[src/rtl/gc_output_collector_pkg.sv]
// Shared types and constants for the garbled-circuit output collector.
// Latency: n/a (declarations only).
// Backpressure: n/a (declarations only).
//
// Contents: record type enum, packed record layout, garbler tag encodings.
package gc_collect_pkg;

  localparam int S_W = 8;
  localparam int K_W = 128;

  typedef enum logic [1:0] {
    LABEL = 2'd0,
    KEY   = 2'd1,
    TABLE = 2'd2,
    MASK  = 2'd3
  } rec_type_e;

  // Field order here is the packing order used for FIFO entries:
  // {type, cid, index, data}, type in the MSBs.
  typedef struct packed {
    rec_type_e        rtype;
    logic [S_W-1:0]   cid;
    logic [S_W-1:0]   index;
    logic [K_W-1:0]   data;
  } gc_rec_t;

  localparam logic [2:0] TAG_KEY   = 3'b001;
  localparam logic [2:0] TAG_TABLE = 3'b010;
  localparam logic [2:0] TAG_MASK  = 3'b011;

endpackage

[src/rtl/gc_rec_fifo.sv]
// Record FIFO with two ordered write slots and one first-word-fall-through read port.
// Latency: an entry written at edge N is visible on rd_dat from cycle N+1.
// Backpressure: none on the write side (caller must respect count); read holds while rd_rdy=0.
//
// Ports: clk, rst (sync, active-high); wr_n (0..2 entries), wr0_dat before wr1_dat;
//        rd_vld/rd_rdy/rd_dat read handshake; count = occupied entries (0..DEPTH).
module gc_rec_fifo #(
  parameter int W     = 146,
  parameter int DEPTH = 16
) (
  input  logic                       clk,
  input  logic                       rst,
  input  logic [1:0]                 wr_n,
  input  logic [W-1:0]               wr0_dat,
  input  logic [W-1:0]               wr1_dat,
  output logic                       rd_vld,
  input  logic                       rd_rdy,
  output logic [W-1:0]               rd_dat,
  output logic [$clog2(DEPTH):0]     count
);

  localparam int AW = $clog2(DEPTH);
  localparam int CW = AW + 1;

  logic [W-1:0]  mem [DEPTH];
  logic [AW-1:0] wptr;
  logic [AW-1:0] rptr;
  logic          pop;

  assign rd_vld = (count != '0);
  assign pop    = rd_vld && rd_rdy;
  // Zero the read data while empty so the outputs are defined from reset
  // without having to clear the whole storage array.
  assign rd_dat = rd_vld ? mem[rptr] : '0;

  always_ff @(posedge clk) begin
    if (rst) begin
      wptr  <= '0;
      rptr  <= '0;
      count <= '0;
    end else begin
      wptr  <= wptr + AW'(wr_n);
      rptr  <= rptr + AW'(pop);
      count <= count + CW'(wr_n) - CW'(pop);
    end
  end

  // Storage is not reset; validity is tracked entirely by count.
  always_ff @(posedge clk) begin
    if (wr_n != 2'd0) mem[wptr] <= wr0_dat;
    if (wr_n == 2'd2) mem[wptr + AW'(1)] <= wr1_dat;
  end

endmodule

[src/rtl/gc_output_collector.sv]
// Decodes garbler output beats into typed records, buffers them, and drains them to the host.
// Latency: record pushed at edge N appears on out_* in cycle N+1 when the buffer was empty.
// Backpressure: out_ready stalls the drain; the garbler cannot be stalled, so whole beats are dropped and overflow is flagged.
//
// Ports: clk, rst (sync, active-high); tag/cid/index0/index1/data0/data1 from the garbler;
//        out_valid/out_ready/out_type/out_cid/out_index/out_data record stream;
//        overflow (sticky), done (end seen and drained), rec_count (records accepted).
module gc_output_collector
  import gc_collect_pkg::*;
#(
  parameter int S     = 8,
  parameter int K     = 128,
  parameter int CC    = 1,
  parameter int DEPTH = 16
) (
  input  logic          clk,
  input  logic          rst,
  input  logic [2:0]    tag,
  input  logic [S-1:0]  cid,
  input  logic [S-1:0]  index0,
  input  logic [S-1:0]  index1,
  input  logic [K-1:0]  data0,
  input  logic [K-1:0]  data1,
  output logic          out_valid,
  input  logic          out_ready,
  output logic [1:0]    out_type,
  output logic [S-1:0]  out_cid,
  output logic [S-1:0]  out_index,
  output logic [K-1:0]  out_data,
  output logic          overflow,
  output logic          done,
  output logic [31:0]   rec_count
);

  localparam int CW = $clog2(DEPTH) + 1;
  localparam int W  = 2 + S + S + K;

  logic          end_seen;
  logic          end_next;
  logic          is_end;
  logic          active;
  logic [1:0]    need;
  logic [1:0]    push_n;
  logic          admit;
  logic          pop;
  logic [W-1:0]  rec0;
  logic [W-1:0]  rec1;
  logic [W-1:0]  rd_dat;
  logic [CW-1:0] count;
  logic [CW-1:0] free;
  logic [CW-1:0] count_next;

  assign is_end = (cid == S'(CC));
  assign active = !end_seen && !is_end;

  // Decode: slot-0 record always lands in rec0 so FIFO order follows slot
  // order; a lone slot-1 label is compacted down into rec0.
  always_comb begin
    need = 2'd0;
    rec0 = '0;
    rec1 = '0;
    if (tag[2]) begin
      if (tag[0] && tag[1]) begin
        need = 2'd2;
        rec0 = {LABEL, cid, index0, data0};
        rec1 = {LABEL, cid, index1, data1};
      end else if (tag[0]) begin
        need = 2'd1;
        rec0 = {LABEL, cid, index0, data0};
      end else if (tag[1]) begin
        need = 2'd1;
        rec0 = {LABEL, cid, index1, data1};
      end
    end else if (tag == TAG_KEY) begin
      need = 2'd2;
      rec0 = {KEY, cid, S'(0), data0};
      rec1 = {KEY, cid, S'(1), data1};
    end else if (tag == TAG_TABLE) begin
      need = 2'd2;
      rec0 = {TABLE, cid, index0, data0};
      rec1 = {TABLE, cid, index1, data1};
    end else if (tag == TAG_MASK) begin
      need = 2'd1;
      rec0 = {MASK, cid, S'(0), data0};
    end
  end

  // Admission ignores a same-cycle pop: free space is judged on the
  // registered count only, so a full FIFO drops even while draining.
  assign free       = CW'(DEPTH) - count;
  assign admit      = active && (CW'(need) <= free);
  assign push_n     = admit ? need : 2'd0;
  assign pop        = out_valid && out_ready;
  assign count_next = count + CW'(push_n) - CW'(pop);
  assign end_next   = end_seen || is_end;

  gc_rec_fifo #(
    .W     (W),
    .DEPTH (DEPTH)
  ) u_fifo (
    .clk     (clk),
    .rst     (rst),
    .wr_n    (push_n),
    .wr0_dat (rec0),
    .wr1_dat (rec1),
    .rd_vld  (out_valid),
    .rd_rdy  (out_ready),
    .rd_dat  (rd_dat),
    .count   (count)
  );

  assign out_type  = rd_dat[W-1 -: 2];
  assign out_cid   = rd_dat[K+S +: S];
  assign out_index = rd_dat[K +: S];
  assign out_data  = rd_dat[K-1:0];

  // done is registered from next-state values so it rises in the cycle
  // right after the final pop (or right after the end marker if empty).
  always_ff @(posedge clk) begin
    if (rst) begin
      end_seen  <= 1'b0;
      overflow  <= 1'b0;
      done      <= 1'b0;
      rec_count <= '0;
    end else begin
      end_seen  <= end_next;
      done      <= end_next && (count_next == '0);
      rec_count <= rec_count + 32'(push_n);
      if (active && !admit) overflow <= 1'b1;
    end
  end

endmodule
[config.mk]
export PLATFORM = asap7
export DESIGN_NAME = gc_output_collector
export DESIGN_NICKNAME = d
export VERILOG_FILES = /design/src/rtl/gc_output_collector_pkg.sv /design/src/rtl/gc_rec_fifo.sv /design/src/rtl/gc_output_collector.sv
export SDC_FILE = /design/constraint.sdc
export NUM_CORES = 2
export LEC_CHECK = 0
export BUFFER_PORTS_ARGS = -buffer_cell BUFx4_ASAP7_75t_R
export CAP_MARGIN = 40
export CORE_MARGIN = 1
export CORE_UTILIZATION = 40
export CORNER = WC
export CTS_CLUSTER_DIAMETER = 30
export DETAILED_ROUTE_END_ITERATION = 10
export GPL_ROUTABILITY_DRIVEN = 1
export HOLD_SLACK_MARGIN = 5.0
export SETUP_SLACK_MARGIN = 2.0
export SYNTH_ARGS = -nofsm -noshare
export SYNTH_HDL_FRONTEND = slang
export SYNTH_SLANG_ARGS = --single-unit
[constraint.sdc]
# times in ps, capacitances in fF
create_clock -name clk -period 910 [get_ports clk]
set_input_delay 91 -clock clk [delete_from_list [all_inputs] [get_ports clk]]
set_output_delay 91 -clock clk [all_outputs]
set_load 0.5 [all_outputs]
# Yosys cells after proc, flatten, opt, wreduce, memory -nomap -nowiden
# Memory sizes are Yosys's and may differ from the RTL's. A register that Yosys moved wholly into a read port is not among the register bits.
# Index checks and enable logic that the tools add are counted.
[totals]
in_bits = 286
mem_count = 1
ram_bits = 2336
ff_bits = 48
[memory_table]
columns = ["name", "depth", "width", "rd", "rd_ports_with_merged_regs", "wr", "line", "source"]
rows = [
  ["u_fifo.mem", 16, 146, 1, 1, 2, "gc_rec_fifo.sv:25", "logic [W-1:0] mem [DEPTH];"],
]
[classes]
n_reduce_logical = 13
n_lt_le_gt_ge = 1
add_sub_neg = 7
eq_ne = 5
n_mux = 25
[op_table]
columns = ["operator", "n"]
rows = [
  ["146-bit two-way mux", 8],
  ["144-bit two-way mux", 4],
  ["32-bit by 2-bit adder with 32-bit output", 1],
  ["2-bit two-way mux", 5],
  ["8-bit by 1-bit equality test with 1-bit output, second input constant", 1],
  ["1-bit two-way mux", 7],
  ["3-bit by 2-bit equality test with 1-bit output, second input constant", 2],
  ["1-bit logical AND", 6],
  ["5-bit by 2-bit adder with 5-bit output", 1],
  ["2-bit by 5-bit less-or-equal comparator with 1-bit output", 1],
  ["5-bit zero test", 1],
  ["5-bit nonzero test", 1],
  ["5-bit by 1-bit subtractor with 5-bit output", 1],
  ["5-bit subtractor, first input constant", 1],
  ["4-bit by 1-bit adder with 4-bit output", 1],
  ["4-bit by 1-bit adder with 4-bit output, second input constant", 1],
  ["4-bit by 2-bit adder with 4-bit output", 1],
  ["4-bit two-way mux", 1],
  ["3-bit by 1-bit equality test with 1-bit output, second input constant", 1],
  ["1-bit zero test", 3],
  ["2-bit equality test, second input constant", 1],
  ["2-bit nonzero test", 1],
  ["1-bit logical OR", 1],
]

# Depth between registers and ports, before layout
[logic_depth]
word_depth = 12
depth_mapped = 19

# Cells and area by module
# From an unflattened synthesis, not the netlist that was laid out.
[hier_totals]
cells_unflattened = 12965
hier_area_um2 = 1850.508
[by_module_without_submodules]
columns = ["module", "n_inst", "area_per_inst_um2", "cells_each", "seq_area_each_um2"]
rows = [
  ["gc_rec_fifo", 1, 1767.504, 12218, 684.968],
  ["gc_output_collector", 1, 83.004, 747, 10.206],
]

# Worst setup path after synthesis
# OpenSTA, ideal clock, no wires.
[synth_path]
path_kind = "input to register"
from = "in tag[2]"
to = "reg rec_count[31]"
arrival_ps = 954.0
path_buffers = 4
cell_stages = 18
setup_time_ps = 28.2
setup_slack_ps = -72.2
cell_sequence = "BUFx3 INVx1 OR2x2 AND4x1 BUFx2 BUFx3 NAND2x1 INVx1 FAx1 OR3x1 OR3x1 BUFx2 OR4x1 OR5x1 OR3x1 OR3x1 XNOR2x1 AND2x2"
[synth_between]
elab_chain_len = 9
[synth_lines]
columns = ["item", "line", "source"]
rows = [
  ["start, declared", "gc_output_collector.sv:18", "input logic [2:0] tag,"],
  ["3-bit by 2-bit equality test with 1-bit output", "gc_output_collector.sv:82", "end else if (tag == TAG_MASK) begin"],
  ["1-bit two-way mux", "gc_output_collector.sv:82", ""],
  ["2-bit two-way mux", "gc_output_collector.sv:78", "end else if (tag == TAG_TABLE) begin"],
  ["2-bit two-way mux", "gc_output_collector.sv:74", "end else if (tag == TAG_KEY) begin"],
  ["2-bit two-way mux *", "gc_output_collector.sv:62", "if (tag[2]) begin"],
  ["2-bit by 5-bit less-or-equal comparator with 1-bit output", "gc_output_collector.sv:91", "assign admit = active && (CW'(need) <= free);"],
  ["1-bit logical AND", "gc_output_collector.sv:91", ""],
  ["2-bit two-way mux *", "gc_output_collector.sv:92", "assign push_n = admit ? need : 2'd0;"],
  ["32-bit by 2-bit adder with 32-bit output *", "gc_output_collector.sv:128", "rec_count <= rec_count + 32'(push_n);"],
  ["end signal, assigned", "gc_output_collector.sv:128", ""],
  ["end, declared", "gc_output_collector.sv:32", "output logic [31:0] rec_count"],
]
# Mark *: on every way between the ends. The rest lies on a longest branch, timed or not.
# A chain may end at the register's enable or synchronous reset.

==> results.tsv <==
stage	metric	value	unit
run_status	outcome	finished clean	
logic_synthesis	ys.flop_type	DFFHQNx1	
floorplan	die_h	72.1	um
setup_path	cp-start-kind	flip-flop	
setup_path	ff2ff_path_depth	11	
logic_synthesis	syn_area	0.00197	mm2
finish	drive_gt1_share	34.4	%
setup_path	cp-end-kind	output port	
floorplan	ioPinCount	467	
route	first_pass_iters	5	
logic_synthesis	syn-num-nets	16411	
logic_synthesis	synthTopCellsByArea	DFFHQNx1 (35%), OA211x2 (16%), NAND2x1 (13%)	
floorplan	die_w	72.1	um
route	wl_m3	32100	um
route	drt-total-wl	67200	um
sta	drv_slew	0	
finish	area_growth	5.43	%
setup_path	critPathArrivalTime	795	ps
setup_path	path_class	flip-flop to output port	
clocking	cts_root_buf	BUFx16f	
global_route	gr-total-overflow	0	
worst_hold_path	worstHoldStart	data0[11]	
global_route	grt_pass1_wl	91600	um
setup_path	regToRegEndpoint	u_fifo.mem[15][63]	
place	routabilityCongestion	0.584	
logic_synthesis	syn_inst	16122	
job	drv_cap	0	
sta	finalCritPeriodShare	97.3	%
sta	rsz0062_at_grt	no	
route	antenna_left	0	
power_and_ir_drop	p_total	0.0122	W
logic_synthesis	yosys_warnings	1	
global_route	grt_max_degree	87	
power_and_ir_drop	vdd_drop_max	2.54	mV
worst_hold_path	worstHoldPathCells	4	
finish	final_cell_area	0.00207	mm2
route	wl_m2	24200	um
clocking	clock_latency	169	ps
place	port_buffers	466	
sta	slew_headroom	4.82	%
global_route	first_global_vias	131128	
route	drc	0	
logic_synthesis	synth_cell_types	45	
global_route	grtUsageTotal	14.7	%
power_and_ir_drop	power_density	5900	mW/mm2
clocking	cts_tree	built	
route	dr_wl_m4	9140	um
power_and_ir_drop	leakage	27500	nW
sta	skew	12.9	ps
sta	tightestPinTransition	305	ps
floorplan	die_area	0.00520	mm2
route	first_iter_violations	4229	
clocking	cts_max_level	4	
route	wl_per_cell	3.97	um
sta	timing.fmax	1130	MHz
logic_synthesis	synth_seq_area_share	35.3	%
sta	period_needed	886	ps
setup_path	crit_required	819	ps
logic_synthesis	avgSynthCellArea	0.122	um2
clocking	cts_num_sinks	2384	
logic_synthesis	synth_top_area_share	35.3	%
worst_hold_path	min_to	u_fifo.mem[12][11]	
place	place_area	0.00196	mm2
clocking	cts-buffers-inserted	153	
place	hpwl	41300	um
clocking	cts.path.max_buffers	4	
setup_path	reg2reg_slack	66	ps
route	vias	162207	
logic_synthesis	async_flop_share	0	%
floorplan	rows	259	
floorplan	core-area	0.00490	mm2
finish	diodes	0	
floorplan	initial_core_util	40.1	%
worst_hold_path	min_path_type	input pin to flip-flop	
setup_path	cp_max_fo	79	
setup_path	reg2reg_from	u_fifo.count[0]	
sta	report.final.hold_viol_count	0	
sta	setup_viol	0	
finish	final_net_count	16309	
clocking	clkSlewWorstSetupHoldPaths	21	ps
logic_synthesis	yosys.area.top_type	DFFHQNx1	
logic_synthesis	yosys_register_bits	2384	
route	via_per_inst	9.59	
[metal layers]
layer | vias up | part of all wire (%) | track usage (%)
M1 | 55575 | - | -
M2 | 92418 | 36 | 35.1
M3 | 13085 | 48 | 30.0
M4 | 1097 | 14 | 3.94
M5 | 30 | 2.4 | 2.28
M6 | 2 | 0.045 | 0.0153
M7 | - | 0.0060 | 0
[metrics by stage]
step / setup WS, ps / TNS (ps) / std cells / hold WS [ps] / utilization, %
after floorplan: -8.01 / -8.01 / 16122 / 72.6 / -
after global routing: 3.80 / 0 / 16910 / 25.9 / 42.3
final: 24.2 / 0 / 16910 / 40.5 / 42.3
after detailed placement: 36.5 / 0 / 16130 / 74.9 / 39.9
after CTS: 7.66 / 0 / 16909 / 5.07 / 42.3
after global placement: 42.2 / 0 / 16128 / 73.8 / 39.9
[sequential cells by signal, indices dropped and copies added, names as in the netlist]
signal,flops
u_fifo.mem,2336
rec_count,32
u_fifo.count,5
u_fifo.rptr,4
u_fifo.wptr,4
done,1
end_seen,1
overflow,1
[kinds of logic after synthesis]
family                   after synthesis  share of synthesized area, %
AO/OA/AOI/OAI                       5974                          34.1
XOR/XNOR                              21                         0.172
adder cells (fa/ha/maj)                3                        0.0311
buffers and inverters               3483                          11.3
flip-flops                          2384                          35.3
AND/OR/NAND/NOR                     4257                          19.0
[area by class of cell]
class	count	area (um2)
clock buffer	245	78.0
clock inverter	21	2.89
fill	24728	2830
inverter	1550	68.1
multi-input combinational	10255	1050
sequential	2384	695
tap	779	22.7
timing repair buffer	1676	158
[cell usage in the layout, fill, tap and decap left out, types with 204 or more instances in the layout]
cell,Yosys,routed
AO21x2,389,395
AO221x1,272,272
INVx1,1550,1543
AOI21x1,359,359
BUFx6f,48,204
BUFx2,1717,797
BUFx4,0,466
AND3x1,303,303
OR3x1,561,560
OA211x2,2773,2773
DFFHQNx1,2384,2380
AO21x1,1346,1340
OAI22x1,272,272
NOR2x1,317,317
NAND2x1,2835,2834
[Yosys cell counts, drive strengths merged, types with 2 or more instances]
| cell | n |
|---|---|
| OA211 | 2773 |
| AND3 | 304 |
| OAI22 | 272 |
| AO221 | 272 |
| NAND3 | 2 |
| AOI21 | 359 |
| DFFHQN | 2384 |
| OR3 | 561 |
| NOR2 | 319 |
| AO22 | 137 |
| OAI21 | 117 |
| OA21 | 173 |
| AO21 | 1735 |
| FA | 3 |
| AO32 | 2 |
| INV | 1550 |
| XNOR2 | 18 |
| AND4 | 16 |
| AOI22 | 129 |
| OR4 | 21 |
| XOR2 | 3 |
| OR5 | 4 |
| AND2 | 169 |
| NAND2 | 2835 |
| OR2 | 25 |
| OA31 | 2 |
| BUF | 1933 |
[repair_timing]
| action | 4_1_cts | 5_1_grt |
|---|---|---|
| hold endpoints to repair | 1862 | 0 |
| setup endpoints to repair | 119 | 16 |
| hold buffers | 506 | 0 |
| setup buffers | 7 | 1 |
| resized for setup | 7 | 2 |
| pin swaps | 0 | 3 |
[how the worst max path moves through the flow]
stage,start,endpoint,cells after the start
3_3_place_gp,cid[4],u_fifo.mem[7][21],12
6_report,u_fifo.rptr[1],out_data[55],8
3_5_place_dp,cid[4],u_fifo.mem[7][131],12
2_1_floorplan,tag[0],rec_count[31],18
5_1_grt,u_fifo.rptr[0],out_data[25],9
4_1_cts,u_fifo.rptr[1],out_data[111],8
[worst max-delay path, stage by stage (launching register included)]
cell and delay [ps]:
DFFHQNx3 111, BUFx6f 43, BUFx6f 48, BUFx6f 85, OA211x2 108, OR3x1 47, AND3x1 29, OA21x2 43
BUFx4 42
[where the power goes]
part | switching, W | total [W] | internal, W
clock network | 0.000950 | 0.00245 | 0.00150
registers | 0.000502 | 0.00466 | 0.00415
logic | 0.00244 | 0.00514 | 0.00268
total | 0.00389 | 0.0122 | 0.00833
Power figures use the tool's default switching activity.
